File: src/rtl/ic_fill_ctrl.sv
`timescale 1ns/1ps
// Instruction-cache line fill controller: critical-word-first line request,
// reorders four 16-bit beats into a 64-bit line, then one-cycle tag/data commit.
module ic_fill_ctrl #(
  parameter int ADDR_W = 16,
  parameter int LINE_W = 8,
  parameter int WAY_W  = 2
) (
  input  logic                       clk,
  input  logic                       rst,
  input  logic                       miss_valid,
  output logic                       miss_ready,
  input  logic [ADDR_W-1:0]          miss_addr,
  input  logic [WAY_W-1:0]           miss_way,
  output logic                       mem_req_valid,
  input  logic                       mem_req_ready,
  output logic [ADDR_W-1:0]          mem_req_addr,
  input  logic                       mem_rsp_valid,
  input  logic [15:0]                mem_rsp_data,
  input  logic                       mem_rsp_err,
  output logic                       wr_en,
  output logic [LINE_W-1:0]          wr_line,
  output logic [WAY_W-1:0]           wr_way,
  output logic [63:0]                wr_data,
  output logic                       tag_wr_en,
  output logic [ADDR_W-LINE_W-3:0]   tag_wr_tag,
  output logic                       tag_wr_valid,
  output logic                       crit_valid,
  output logic [15:0]                crit_data,
  output logic                       fill_err,
  output logic                       busy
);

  typedef enum logic [1:0] {IDLE, REQ, RECV, COMMIT} state_e;

  state_e              state_q, state_d;
  logic [1:0]          cnt_q, cnt_d;
  logic                err_q, err_d;
  logic                crit_vld_q, crit_vld_d;
  logic [ADDR_W-1:0]   addr_q, addr_d;
  logic [WAY_W-1:0]    way_q, way_d;
  logic [3:0][15:0]    data_q;
  logic [15:0]         crit_data_q;
  logic                beat;
  logic [1:0]          slot;
  logic                commit;

  // Beat k lands in word (crit_word + k) mod 4; the 2-bit add wraps naturally.
  assign slot = addr_q[1:0] + cnt_q;

  always_comb begin
    state_d    = state_q;
    cnt_d      = cnt_q;
    err_d      = err_q;
    addr_d     = addr_q;
    way_d      = way_q;
    crit_vld_d = 1'b0;
    beat       = 1'b0;
    case (state_q)
      IDLE: if (miss_valid) begin
        addr_d  = miss_addr;
        way_d   = miss_way;
        cnt_d   = 2'd0;
        err_d   = 1'b0;
        state_d = REQ;
      end
      REQ: if (mem_req_ready) state_d = RECV;
      RECV: if (mem_rsp_valid) begin
        beat       = 1'b1;
        cnt_d      = cnt_q + 2'd1;
        err_d      = err_q | mem_rsp_err;
        crit_vld_d = (cnt_q == 2'd0) && !mem_rsp_err;
        if (cnt_q == 2'd3) state_d = COMMIT;
      end
      COMMIT: state_d = IDLE;
      default: state_d = IDLE;
    endcase
  end

  always_ff @(posedge clk) begin
    if (rst) begin
      state_q    <= IDLE;
      cnt_q      <= 2'd0;
      err_q      <= 1'b0;
      crit_vld_q <= 1'b0;
    end else begin
      state_q    <= state_d;
      cnt_q      <= cnt_d;
      err_q      <= err_d;
      crit_vld_q <= crit_vld_d;
    end
  end

  // Capture registers carry no reset; every output they feed is state-gated.
  always_ff @(posedge clk) begin
    addr_q <= addr_d;
    way_q  <= way_d;
    if (beat) data_q[slot] <= mem_rsp_data;
    if (beat && cnt_q == 2'd0) crit_data_q <= mem_rsp_data;
  end

  assign commit        = (state_q == COMMIT);
  assign miss_ready    = (state_q == IDLE);
  assign busy          = (state_q != IDLE);
  assign mem_req_valid = (state_q == REQ);
  assign mem_req_addr  = mem_req_valid ? addr_q : '0;
  assign wr_en         = commit && !err_q;
  assign tag_wr_en     = commit;
  assign tag_wr_valid  = commit && !err_q;
  assign fill_err      = commit && err_q;
  assign wr_line       = commit ? addr_q[LINE_W+1:2] : '0;
  assign wr_way        = commit ? way_q : '0;
  assign tag_wr_tag    = commit ? addr_q[ADDR_W-1:LINE_W+2] : '0;
  assign wr_data       = commit ? data_q : '0;
  assign crit_valid    = crit_vld_q;
  assign crit_data     = crit_vld_q ? crit_data_q : '0;

endmodule

File: config.mk
export PLATFORM = ihp-sg13g2
export DESIGN_NAME = ic_fill_ctrl
export DESIGN_NICKNAME = d
export VERILOG_FILES = /design/src/rtl/ic_fill_ctrl.sv
export SDC_FILE = /design/constraint.sdc
export NUM_CORES = 1
export LEC_CHECK = 0
export ABC_AREA = 1
export BUFFER_PORTS_ARGS = -buffer_cell sg13g2_buf_2
export CORE_MARGIN = 20
export CORE_UTILIZATION = 57
export DETAILED_ROUTE_END_ITERATION = 8
export PLACE_DENSITY = 0.88
export SYNTH_ARGS = -nofsm -noshare
export SYNTH_HDL_FRONTEND = slang
export SYNTH_SLANG_ARGS = --single-unit
export TNS_END_PERCENT = 5
File: constraint.sdc
create_clock -name clk -period 2.8 [get_ports clk]
set_clock_uncertainty 0.15 [all_clocks]
set_input_delay 0.42 -clock clk [delete_from_list [all_inputs] [get_ports clk]]
set_output_delay 0.42 -clock clk [all_outputs]
set_load 0.02 [all_outputs]
==> out/results.md, run 1 <==
| Result | Reported |
| --- | --- |
| HPWL after detailed placement | 16700 µm |
| DRT Wirelength | 20000 µm |
| Register bit count reported by yosys | 104 |
| Max IR drop VDD | 0.0111 V |
| Worst setup EP type | output port |
| Number of clock sinks | 104 |
| Root cell of the clock tree | sg13g2_buf_4 |
| Leading cell types by total area after synthesis | sg13g2_dfrbpq_1 (56%), sg13g2_nand2_1 (11%), sg13g2_nor2b_1 (6.9%), sg13g2_o21ai_1 (5.0%), sg13g2_nor2_1 (4.0%) |
| Drt first pass iters | 4 |
| Area of the core region | 15200 µm² |
| Number of maximum-capacitance violations | 0 |
| Commonest cells after routing, fill and taps aside | sg13g2_buf_2 (159), sg13g2_nand2_1 (141), sg13g2_dfrbpq_1 (104), sg13g2_tiehi (104), sg13g2_nor2b_1 (69) |
| Status | finished with violations |
| Area share of the largest cell type after synthesis | 56.4% |
| TritonCTS clock tree | built |
| Routability congestion estimate | 0.541 |
| Number of vias per cell | 5.13 |
| Static power due to leakage | 299 nW |
| Post-route standard cell area excluding fillers | 11600 µm² |
| Placed cell areas | 11200 µm² |
| Yosys Warn Count | 1 |
| Hold-fix buffers, CTS | 0 |
| Number of input and output port buffers inserted | 159 |
| P_sw | 1.13 mW |
| Antenna-violating nets left | 0 |
| Die Width | 166 µm |
| Crit path kind | reg2out |
| Clock Latency Late Sink | 330 ps |
| Fraction of synthesized cell area in xor and xnor cells | 0.642% |
| Main combinational cell family by area after synthesis | simple AND/OR/NAND/NOR gates |
| Antenna violations before repair | 0 |
| Wire length of the first global-routing pass | 30700 µm |
| Count of H-tree levels built during CTS | 4 |
| Number of nets in the finished design | 916 |
| Number of buffers inserted by post-CTS setup repair | 0 |
| Startpoint class of the critical path | flop |
| Top-level port count | 160 |
| Maximum number of buffers from clock root to sink | 2 |
| Period Utilization, post-route | 75.2% |
| Area Overhead vs Synth | 28.3% |
| Power per standard cell area | 423 nW/µm² |
| Library cells used by synthesis | 21 |
| GR Overflow Total | 0 |
| Gate family responsible for the most delay along the worst path | buffers and inverters |
| Max Freq | 0.475 GHz |
| Cell area after synthesis | 9040 µm² |
| Type of the most critical hold path | in2reg |
| Reg2Reg Depth | 7 |
| Pins over their fanout limit | 1 |
| Setup-violating endpoint count in the final report | 0 |
| Final Hold Vio Count | 0 |
| Data required time at the worst endpoint | 2230 ps |
| Violation count after the first detailed-route iteration | 168 |
| Clock group share of total power | 16.2% |
| Gate Count Post-Synth | 586 |
| Critical path arrival | 1540 ps |
| Overall routing resource usage | 9.70% |
| Number of cells on the critical path | 6 |
| Complex-gate fraction of the synthesized area | 6.92% |
| Proportion of total power due to net switching | 23.0% |
| Accumulated negative setup slack | 0 ps |
| Number of buffers and inverters on the critical path | 4 |
| Simple-Gate Fraction of Synth Area | 27.4% |
| Number of global-route vias before repair | 4470 |
| Largest stage delay on the critical path | 230 ps |
| Post-CTS Resized | 0 |
| Mean area per synthesized cell | 15.4 µm² |
| Mux cell area share after synthesis | 0.602% |
| Fraction of power consumed by combinational cells | 21.5% |
| Internal portion of total power | 3.78 mW |
| Leading cell type in the layout, fill and taps excluded | sg13g2_buf_2 |
| Number of antenna diodes | 0 |
| Total vias in the final route | 4521 |
| Total number of placement rows | 32 |
| Max Transition Viols Final | 0 |
| Worst max-slew margin expressed relative to the limit | 91.5% |
| Unrepaired setup endpoints after global routing | no |
| Share of final-layout standard cells stronger than drive strength 1 | 21.0% |
| Portion of the post-synthesis area used by sequential elements | 56.4% |
| Yosys top cell by area | sg13g2_dfrbpq_1 |
| Worst path cell trace | nand2_1 > buf_1 > buf_1 > buf_1 > nor2_1 > buf_2 |
| Starting Density | 59.4% |
| Average wire per cell in the routed design | 22.7 µm |
| Worst Max-Slew Pin Slew | 214 ps |
| Largest net degree at the start of global routing | 17 |
| Number of buffers created by CTS | 17 |
| Tap cells | 0 |
| Remaining DRCs | 0 |
| Standard cell with the maximum stage delay on the critical path | sg13g2_dfrbpq_1 |
| Clock-pin slew of the registers on the worst-case setup and hold paths | 40 ps |
| Die extent in y | 166 µm |
| Library cell appearing most often on the critical path | sg13g2_buf_1 |
| Violated checks | fanout limit |
| Time the worst path needs with I/O delays and setup | 2110 ps |
| Top fanout value on the critical path | 8 |
| Portion of total power attributed to sequential cells | 62.3% |
| Hold-critical path depth | 2 |
| Die Outline Area | 27500 µm² |
metal layers:
metal	track usage [%]	wire length [µm]	part of all wire (%)	up-vias
Metal1	-	-	-	2376
Metal2	27.2	11700	58	2033
Metal4	0.0974	575	2.9	0
Metal3	13.2	7740	39	112
Metal5	0	0	0	-
synthesized netlist by cell type:
cell	number
sg13g2_nand2_1	141
sg13g2_dfrbpq_1	104
sg13g2_nor2b_1	69
sg13g2_inv_1	57
sg13g2_nor2_1	50
sg13g2_o21ai_1	50
sg13g2_nand3_1	36
sg13g2_a21oi_1	19
sg13g2_buf_1	17
sg13g2_buf_4	12
sg13g2_buf_2	6
sg13g2_nand2_2	6
sg13g2_mux2_1	3
sg13g2_nand2b_1	3
sg13g2_nor3_1	3
sg13g2_buf_8	2
sg13g2_nor2_2	2
sg13g2_xnor2_1	2
sg13g2_xor2_1	2
sg13g2_inv_4	1
sg13g2_tiehi	1
worst reg2reg max path: stages, from the launching register on:
cell and delay [ps]:
sg13g2_dfrbpq_1 220, sg13g2_nand3_1 190, sg13g2_nor2_2 200, sg13g2_buf_1 200
sg13g2_buf_1 180, sg13g2_buf_1 190, sg13g2_nand3_1 140, sg13g2_nand2_1 60
worst paths after layout:
kind	slack, ps	endpoint	from
worst min-delay path	60	crit_valid	mem_rsp_err
worst max-delay path	690	wr_line[4]	state_q[0]
worst min register to register	140	data_q[23]	data_q[23]
worst max register to register	1150	data_q[5]	state_q[1]
registers in the layout (all words and copies together) (netlist names):
| register | cells |
|---|---|
| crit_valid | 1 |
| err_q | 1 |
| data_q | 64 |
| state_q | 2 |
| way_q | 2 |
| addr_q | 16 |
| cnt_q | 2 |
| crit_data_q | 16 |
logic make-up (layout without fill, tap and decap cells):
logic type | Yosys count | in the layout
AND/OR/NAND/NOR | 310 | 310
AO/OA/AOI/OAI | 69 | 69
flip-flops | 104 | 104
multiplexers | 3 | 3
XOR/XNOR | 4 | 4
other | 1 | 104
buffers and inverters | 95 | 288
final cells by class:
cell class / instances / area (µm²)
Clock buffer: 17 / 392
Clock inverter: 8 / 43.5
Fill cell: 676 / 3610
Inverter: 58 / 321
Multi-Input combinational cell: 386 / 3220
Sequential cell: 104 / 5090
Tie cell: 104 / 755
Timing Repair Buffer: 205 / 1780
power by group through the flow:
stage	registers, mW	clock network, mW	logic (mW)
floorplan	3.00	0	0.789
global placement	3.06	0	0.993
detailed placement	3.08	0	1.05
CTS	3.06	0.806	1.05
global route	3.10	0.857	1.17
finish	3.06	0.793	1.06
per-stage QoR:
stage                     power (mW)  cells  utilization, %  hold slack (ps)  worst slack, ps
after floorplan                 3.79    689               -              112             1320
after global placement          4.05    857            73.4              125             1010
after detailed placement        4.13    857            73.4              127              960
after CTS                       4.92    882            76.3             51.4              681
after global routing            5.13    882            76.3             35.5              542
final                           4.91    882            76.3             61.6              694
(Power assumes the default switching activity.)
==> run 2: changes to the inputs <==
--- a/config.mk
+++ b/config.mk
@@ -8,9 +8,9 @@
 export ABC_AREA = 1
 export BUFFER_PORTS_ARGS = -buffer_cell sg13g2_buf_2
 export CORE_MARGIN = 20
-export CORE_UTILIZATION = 57
+export CORE_UTILIZATION = 48
 export DETAILED_ROUTE_END_ITERATION = 8
-export PLACE_DENSITY = 0.88
+export PLACE_DENSITY = 0.79
 export SYNTH_ARGS = -nofsm -noshare
 export SYNTH_HDL_FRONTEND = slang
 export SYNTH_SLANG_ARGS = --single-unit
==> constraint.sdc (replaced) <==
create_clock -name clk -period 1.9 [get_ports clk]
set_clock_uncertainty 0.15 [all_clocks]
set_input_delay 0.285 -clock clk [delete_from_list [all_inputs] [get_ports clk]]
set_output_delay 0.285 -clock clk [all_outputs]
set_load 0.02 [all_outputs]
==> run 2 against run 1 <==
  * The run still ends with fanout limit unresolved
  * Critical path depth down 1
  * Sequential power grew 48%
  * Design area is 6.0% higher
  * Setup slack got worse by 560 ps
  * Combinational power grew 51%
  * Wire length rose by 6.8%
  * Cell count rose by 5.4%
  * Count of clock-buffer cells in the layout is the same
  * Sequential share of layout area is 2.5 points lower
  * Die area rose by 14%
  * Largest cell class unchanged
==> out/results.md, run 2 (synthesized netlist as in run 1, its figures left out) <==
| Result | Reported | Change |
| --- | --- | --- |
| Drt first pass iters | 4 | unchanged |
| Wire length of the first global-routing pass | 31900 µm | +3.8% |
| Pins over their fanout limit | 1 | unchanged |
| Die extent in y | 177 µm | +6.8% |
| Total vias in the final route | 4681 | +3.5% |
| Largest registers ranked by flip-flop count | data_q x64, addr_q x16, crit_data_q x16 |  |
| Die Width | 177 µm | +6.8% |
| Post-layout power | 7.30 mW | +49% |
| Starting Density | 50.0% | -9.5 points |
| HPWL after detailed placement | 17400 µm | +4.0% |
| Number of nets in the finished design | 964 | +5.2% |
| Total number of placement rows | 35 | +9.4% |
| Post-layout worst setup margin | 136 ps | -558 ps |
| Largest net degree at the start of global routing | 17 | unchanged |
| Top fanout value on the critical path | 8 | unchanged |
| DRT Wirelength | 21400 µm | +6.8% |
| Max Freq | 0.567 GHz |  |
| TritonCTS clock tree | built |  |
| Tap cells | 0 | unchanged |
| Status | finished with violations |  |
| Accumulated negative setup slack | 0 ps | unchanged |
| Number of clock sinks | 104 | unchanged |
| Antenna violations before repair | 0 | unchanged |
| Number of buffers created by CTS | 17 | unchanged |
| Data required time at the worst endpoint | 1460 ps | -770 ps |
| Share of final-layout standard cells stronger than drive strength 1 | 20.0% | -0.98 points |
| Number of antenna diodes | 0 | unchanged |
| Biggest register | data_q |  |
| Number of global-route vias before repair | 4604 | +3.0% |
| Static power due to leakage | 445 nW | +49% |
| Root cell of the clock tree | sg13g2_buf_4 |  |
| Power per standard cell area | 594 nW/µm² | +40% |
| Violated checks | fanout limit |  |
| Number of maximum-capacitance violations | 0 | unchanged |
| Clock-pin slew of the registers on the worst-case setup and hold paths | 40 ps | about the same |
| Maximum number of buffers from clock root to sink | 2 | unchanged |
| Unrepaired setup endpoints after global routing | no |  |
| Number of vias per cell | 5.03 | -1.8% |
| Violation count after the first detailed-route iteration | 218 | +30% |
| Area of the core region | 18100 µm² | +19% |
| Crit path kind | reg2out |  |
| GR Overflow Total | 0 | unchanged |
| Leading cell type in the layout, fill and taps excluded | sg13g2_buf_2 |  |
| Die Outline Area | 31400 µm² | +14% |
| Remaining DRCs | 0 | unchanged |
| Time the worst path needs with I/O delays and setup | 1760 ps |  |
| Number of input and output port buffers inserted | 159 | unchanged |
| Final Hold Vio Count | 0 | unchanged |
| Number of buffers inserted by post-CTS setup repair | 0 | unchanged |
| Overall routing resource usage | 9.13% | -0.58 points |
| Area occupied by multi-input gates | 3220 µm² | +0.11% |
| Type of the most critical hold path | in2reg |  |
| Count of H-tree levels built during CTS | 4 | unchanged |
| Area Overhead vs Synth | 36.0% |  |
| Post-place setup slack | 384 ps | -576 ps |
| Antenna-violating nets left | 0 | unchanged |
| Max Transition Viols Final | 0 | unchanged |
| FILL cells | 892 | +32% |
| Critical path arrival | 1330 ps | -210 ps |
| Top-level port count | 160 | unchanged |
| Worst max-slew margin expressed relative to the limit | 89.6% | -1.8 points |
| Clock Latency Late Sink | 340 ps | about the same |
| Average wire per cell in the routed design | 23.0 µm | +1.3% |
| Max IR drop VDD | 0.0207 V | +87% |
| Max FFs per register | 64 | unchanged |
| Reg area | 5090 µm² | unchanged |
| Worst setup EP type | output port |  |
| Routability congestion estimate | 0.535 | -1.0% |
| Setup-violating endpoint count in the final report | 0 | unchanged |
| Startpoint class of the critical path | flop |  |
| Period Utilization, post-route | 92.8% |  |
| Commonest cells after routing, fill and taps aside | sg13g2_buf_2 (159), sg13g2_nand2_1 (140), sg13g2_dfrbpq_1 (104), sg13g2_tiehi (104), sg13g2_nor2b_1 (69) |  |
| Worst Max-Slew Pin Slew | 260 ps | +45.9 ps |
==> run 2: worst paths after layout <==
check | from | to | slack [ps] | cells past startpoint
worst min register to register | data_q[33] | data_q[33] | 140 | 2
worst max register to register | state_q[1] | crit_valid | 320 | 5
worst max-delay path | state_q[0] | wr_line[5] | 140 | 5
worst min-delay path | miss_valid | addr_q[1] | 50 | 3
==> run 2: layer usage <==
layer | track usage (%) | wire length (µm)
Metal2 | 25.2 | 12100
Metal3 | 12.6 | 8210
Metal4 | 0.189 | 1030
Metal5 | 0 | 14
==> run 2: critical path, stage by stage (launching register included) <==
cell	delay [ps]
sg13g2_dfrbpq_1	230
sg13g2_nand2_2	160
sg13g2_buf_1	190
sg13g2_buf_1	170
sg13g2_nor2_1	100
sg13g2_buf_2	130
==> run 2: power breakdown <==
part	switching [mW]	internal, mW
registers	0.305	4.21
clock network	0.535	0.649
logic	0.840	0.764
==> run 2: area by class of cell <==
class | instances | area share, %
tie | 104 | 6.14
sequential | 104 | 41.4
inverter | 58 | 2.61
clock buffer | 17 | 3.19
clock inverter | 8 | 0.354
timing repair buffer | 253 | 20.1
multi-input combinational | 386 | 26.2
==> run 2: stage by stage <==
step                      area (µm²)  utilization (%)  cells  hold slack, ps
after floorplan                 9790                -    689             112
after global placement         11200             62.1    867             125
after detailed placement       11200             62.1    867             127
after CTS                      12300             67.7    928            2.72
after global routing           12300             67.9    930            36.4
final                          12300             67.9    930            45.7
==> run 2: repair_timing <==
item,in CTS,in global routing
resized for setup,0,1
hold endpoints to repair,44,2
setup endpoints to repair,0,38
hold buffers,36,2
==> run 3: changes to the inputs <==
--- a/config.mk
+++ b/config.mk
@@ -5,12 +5,11 @@
 export SDC_FILE = /design/constraint.sdc
 export NUM_CORES = 1
 export LEC_CHECK = 0
-export ABC_AREA = 1
 export BUFFER_PORTS_ARGS = -buffer_cell sg13g2_buf_2
 export CORE_MARGIN = 20
-export CORE_UTILIZATION = 48
+export CORE_UTILIZATION = 47
 export DETAILED_ROUTE_END_ITERATION = 8
-export PLACE_DENSITY = 0.79
+export PLACE_DENSITY = 0.78
 export SYNTH_ARGS = -nofsm -noshare
 export SYNTH_HDL_FRONTEND = slang
 export SYNTH_SLANG_ARGS = --single-unit
==> run 3 against run 2 <==
  * First-iteration DRC count down 38%
  * Power down 23%
  * The flow still finishes with violations (fanout limit)
  * Combinational power down 65%
  * Synthesized cell count down 33%
  * Cell count down 24%
  * Highest routed layer unchanged
  * Via count down 26%
  * Sequential cell count unchanged
  * Non-clock buffer count down 34
  * Critical path type unchanged
==> out/results.md, run 3 <==
| Result | Reported | Change |
| --- | --- | --- |
| Number of nets in the finished design | 742 | -23% |
| Violation count after the first detailed-route iteration | 135 | -38% |
| Area of the core region | 18000 µm² | -0.70% |
| Max FFs per register | 64 | unchanged |
| Max Transition Viols Final | 0 | unchanged |
| Reg2Reg Depth | 5 | unchanged |
| Fraction of synthesized cell area in xor and xnor cells | 0.498% | -0.14 points |
| Total number of placement rows | 35 | unchanged |
| Worst max-slew margin expressed relative to the limit | 86.0% | -3.6 points |
| Fraction of power consumed by combinational cells | 10.1% | -12 points |
| Main combinational cell family by area after synthesis | multiplexers |  |
| Number of antenna diodes | 0 | unchanged |
| P_sw | 914 µW | -46% |
| Max IR drop VDD | 0.00559 V | -73% |
| Leading cell types by total area after synthesis | sg13g2_dfrbpq_1 (58%), sg13g2_mux2_1 (19%), sg13g2_and2_1 (12%), sg13g2_buf_8 (1.6%), sg13g2_mux2_2 (1.4%) |  |
| Complex-gate fraction of the synthesized area | 0.952% | -6.0 points |
| Worst Max-Slew Pin Slew | 350 ps | +90.3 ps |
| Proportion of total power due to net switching | 16.2% | -6.8 points |
| Most used standard cell by instance count after synthesis | sg13g2_and2_1 |  |
| Clock group share of total power | 20.7% | +4.5 points |
| Die Width | 176 µm | -0.44% |
| Post-layout power | 5.62 mW | -23% |
| Pins over their fanout limit | 1 | unchanged |
| Most numerous cell types in the synthesized netlist | sg13g2_and2_1 (116), sg13g2_dfrbpq_1 (104), sg13g2_mux2_1 (93), sg13g2_buf_1 (14), sg13g2_nor2_1 (8) |  |
| Time the worst path needs with I/O delays and setup | 1740 ps | -22.1 ps |
| Remaining DRCs | 0 | unchanged |
| Yosys Warn Count | 1 | unchanged |
| Simple-Gate Fraction of Synth Area | 14.3% | -13 points |
| Top-level port count | 160 | unchanged |
| Max Freq | 0.574 GHz | +1.3% |
| Internal portion of total power | 4.71 mW | -16% |
| Portion of total power attributed to sequential cells | 69.2% | +7.4 points |
| Library cells used by synthesis | 26 | +24% |
| Top fanout value on the critical path | 8 | unchanged |
| Number of clock sinks | 104 | unchanged |
| Area share of the largest cell type after synthesis | 58.2% | +1.9 points |
| Period Utilization, post-route | 91.7% | -1.2 points |
| Cell area after synthesis | 8750 µm² | -3.2% |
| Clock Latency Late Sink | 330 ps | about the same |
| Register bit count reported by yosys | 104 | unchanged |
| Number of buffers created by CTS | 17 | unchanged |
| Drt first pass iters | 4 | unchanged |
| Unrepaired setup endpoints after global routing | no |  |
| RR Endpoint | data_q[0] |  |
| Tap cells | 0 | unchanged |
| Reg-to-reg slack, setup | 400 ps | +80 ps |
| Count of H-tree levels built during CTS | 4 | unchanged |
| Type of the most critical hold path | in2reg |  |
| Clock-pin slew of the registers on the worst-case setup and hold paths | 40 ps | about the same |
| Number of buffers inserted by post-CTS setup repair | 0 | unchanged |
| Mux cell area share after synthesis | 20.6% | +20 points |
| Predominant post-synthesis flop cell | sg13g2_dfrbpq_1 |  |
| Violated checks | fanout limit |  |
| Antenna-violating nets left | 0 | unchanged |
| Starting Density | 48.7% | -1.3 points |
| Die extent in y | 176 µm | -0.44% |
| Leading cell type in the layout, fill and taps excluded | sg13g2_buf_2 |  |
| Status | finished with violations |  |
| Post-route standard cell area excluding fillers | 11600 µm² | -5.7% |
| Data required time at the worst endpoint | 1460 ps | about the same |
| Area Overhead vs Synth | 32.5% |  |
| Accumulated negative setup slack | 0 ps | unchanged |
| Antenna violations before repair | 0 | unchanged |
| Critical path endpoint | wr_data[35] |  |
| Placed cell areas | 10800 µm² | -4.0% |
| Final Hold Vio Count | 0 | unchanged |
| Portion of the post-synthesis area used by sequential elements | 58.2% | +1.9 points |
| Number of input and output port buffers inserted | 159 | unchanged |
| Number of maximum-capacitance violations | 0 | unchanged |
| Static power due to leakage | 481 nW | +8.1% |
| Crit. Startpoint | state_q[0] |  |
| Worst setup EP type | output port |  |
| GR Overflow Total | 0 | unchanged |
| Maximum number of buffers from clock root to sink | 2 | unchanged |
| Startpoint class of the critical path | flop |  |
| Largest registers ranked by flip-flop count | data_q x64, addr_q x16, crit_data_q x16 |  |
| Crit path kind | reg2out |  |
| Gate Count Post-Synth | 391 | -33% |
| Overall routing resource usage | 7.94% | -1.2 points |
| Wire length of the first global-routing pass | 27500 µm | -14% |
| Setup-violating endpoint count in the final report | 0 | unchanged |
| Critical register-to-register path startpoint | cnt_q[1] |  |
| Largest net degree at the start of global routing | 17 | unchanged |
| FILL cells | 877 | -1.7% |
| Post-layout worst setup margin | 158 ps | +22.1 ps |
| DRT Wirelength | 18400 µm | -14% |
| Number of vias per cell | 4.87 | -3.2% |
| Share of final-layout standard cells stronger than drive strength 1 | 26.6% | +6.6 points |
| Biggest register | data_q |  |
| Total vias in the final route | 3449 | -26% |
| Post-place setup slack | 351 ps | -32.9 ps |
| Power per standard cell area | 485 nW/µm² | -18% |
| Number of global-route vias before repair | 3820 | -17% |
| Critical path arrival | 1310 ps | -20 ps |
| Mean area per synthesized cell | 22.4 µm² | +45% |
| Yosys top cell by area | sg13g2_dfrbpq_1 |  |
| TritonCTS clock tree | built |  |
| Die Outline Area | 31100 µm² | -0.88% |
| Commonest cells after routing, fill and taps aside | sg13g2_buf_2 (162), sg13g2_and2_1 (115), sg13g2_dfrbpq_1 (104), sg13g2_tiehi (104), sg13g2_mux2_1 (93) |  |
| HPWL after detailed placement | 14600 µm | -16% |
| Routability congestion estimate | 0.599 | +12% |
| Root cell of the clock tree | sg13g2_buf_4 |  |
| Average wire per cell in the routed design | 26.0 µm | +13% |
-- run 3: cell types whose count changed after synthesis, moves of 6 or more --
cell            previous run  this run
sg13g2_nand3_1            36         1
sg13g2_a21oi_1            19         2
sg13g2_nor2b_1            69         4
sg13g2_and2_1              0       116
sg13g2_buf_4              12         4
sg13g2_o21ai_1            50         2
sg13g2_inv_1              57         6
sg13g2_nand2_1           141         4
sg13g2_mux2_2              0         6
sg13g2_nor2_1             50         8
sg13g2_mux2_1              3        93
-- run 3: repair_timing --
action,4_1_cts,5_1_grt
endpoints found under the setup margin,0,46
resized for setup,0,4
hold buffers,21,1
endpoints found under the hold margin,23,1
-- run 3: metrics by stage --
stage | hold slack (ps) | cells | util [%]
finish | 31.9 | 708 | 64.5
global route | 6.44 | 708 | 64.5
CTS | 0.353 | 707 | 64.4
detailed placement | 159 | 661 | 60.1
global placement | 157 | 661 | 60.1
floorplan | 135 | 494 | -
-- run 3: critical path, cell delays in order, from the launching register on --
cell	delay [ps]
sg13g2_dfrbpq_1	230
sg13g2_and2_2	190
sg13g2_buf_1	180
sg13g2_buf_2	160
sg13g2_and2_1	120
sg13g2_buf_2	110
-- run 3: kinds of logic after synthesis --
| family | Yosys count |
|---|---|
| AND/OR/NAND/NOR | 140 |
| other | 1 |
| buffers and inverters | 36 |
| multiplexers | 99 |
| AO/OA/AOI/OAI | 8 |
| flip-flops | 104 |
| XOR/XNOR | 3 |
-- run 3: worst min-delay path by stage --
stage                           startpoint          to  slack [ps]  cells after the start
after floorplan                      err_q       err_q         130                      2
after global placement          data_q[54]  data_q[54]         160                      1
after detailed placement        data_q[49]  data_q[49]         160                      1
after CTS                      mem_rsp_err  crit_valid         0.4                      3
after global routing       mem_rsp_data[9]  data_q[25]           6                      2
final                     mem_rsp_data[12]  data_q[44]          30                      2
-- run 3: power groups by stage --
stage	combinational, mW	clock (mW)	sequential, mW
finish	0.566	1.17	3.89
global route	0.618	1.27	3.94
CTS	0.563	1.20	3.90
detailed placement	0.528	0	3.93
global placement	0.514	0	3.91
floorplan	0.417	0	3.84
-- run 3: final cells by class --
| cell class | count | area (µm²) | share of cell area [%] |
|---|---|---|---|
| multi-input combinational | 250 | 3200 | 27.6 |
| sequential | 104 | 5090 | 43.9 |
| clock buffer | 17 | 392 | 3.38 |
| timing repair buffer | 219 | 2080 | 18.0 |
| clock inverter | 8 | 43.5 | 0.376 |
| inverter | 6 | 32.7 | 0.282 |
| tie | 104 | 755 | 6.51 |
-- run 3: per-layer routing --
layer   vias to the layer above  wire, µm  GRT usage, %
Metal5                        -        11             0
Metal4                        2       181         0.132
Metal3                       35      8830          13.6
Metal2                     1519      9410          18.6
Metal1                     1893         -             -
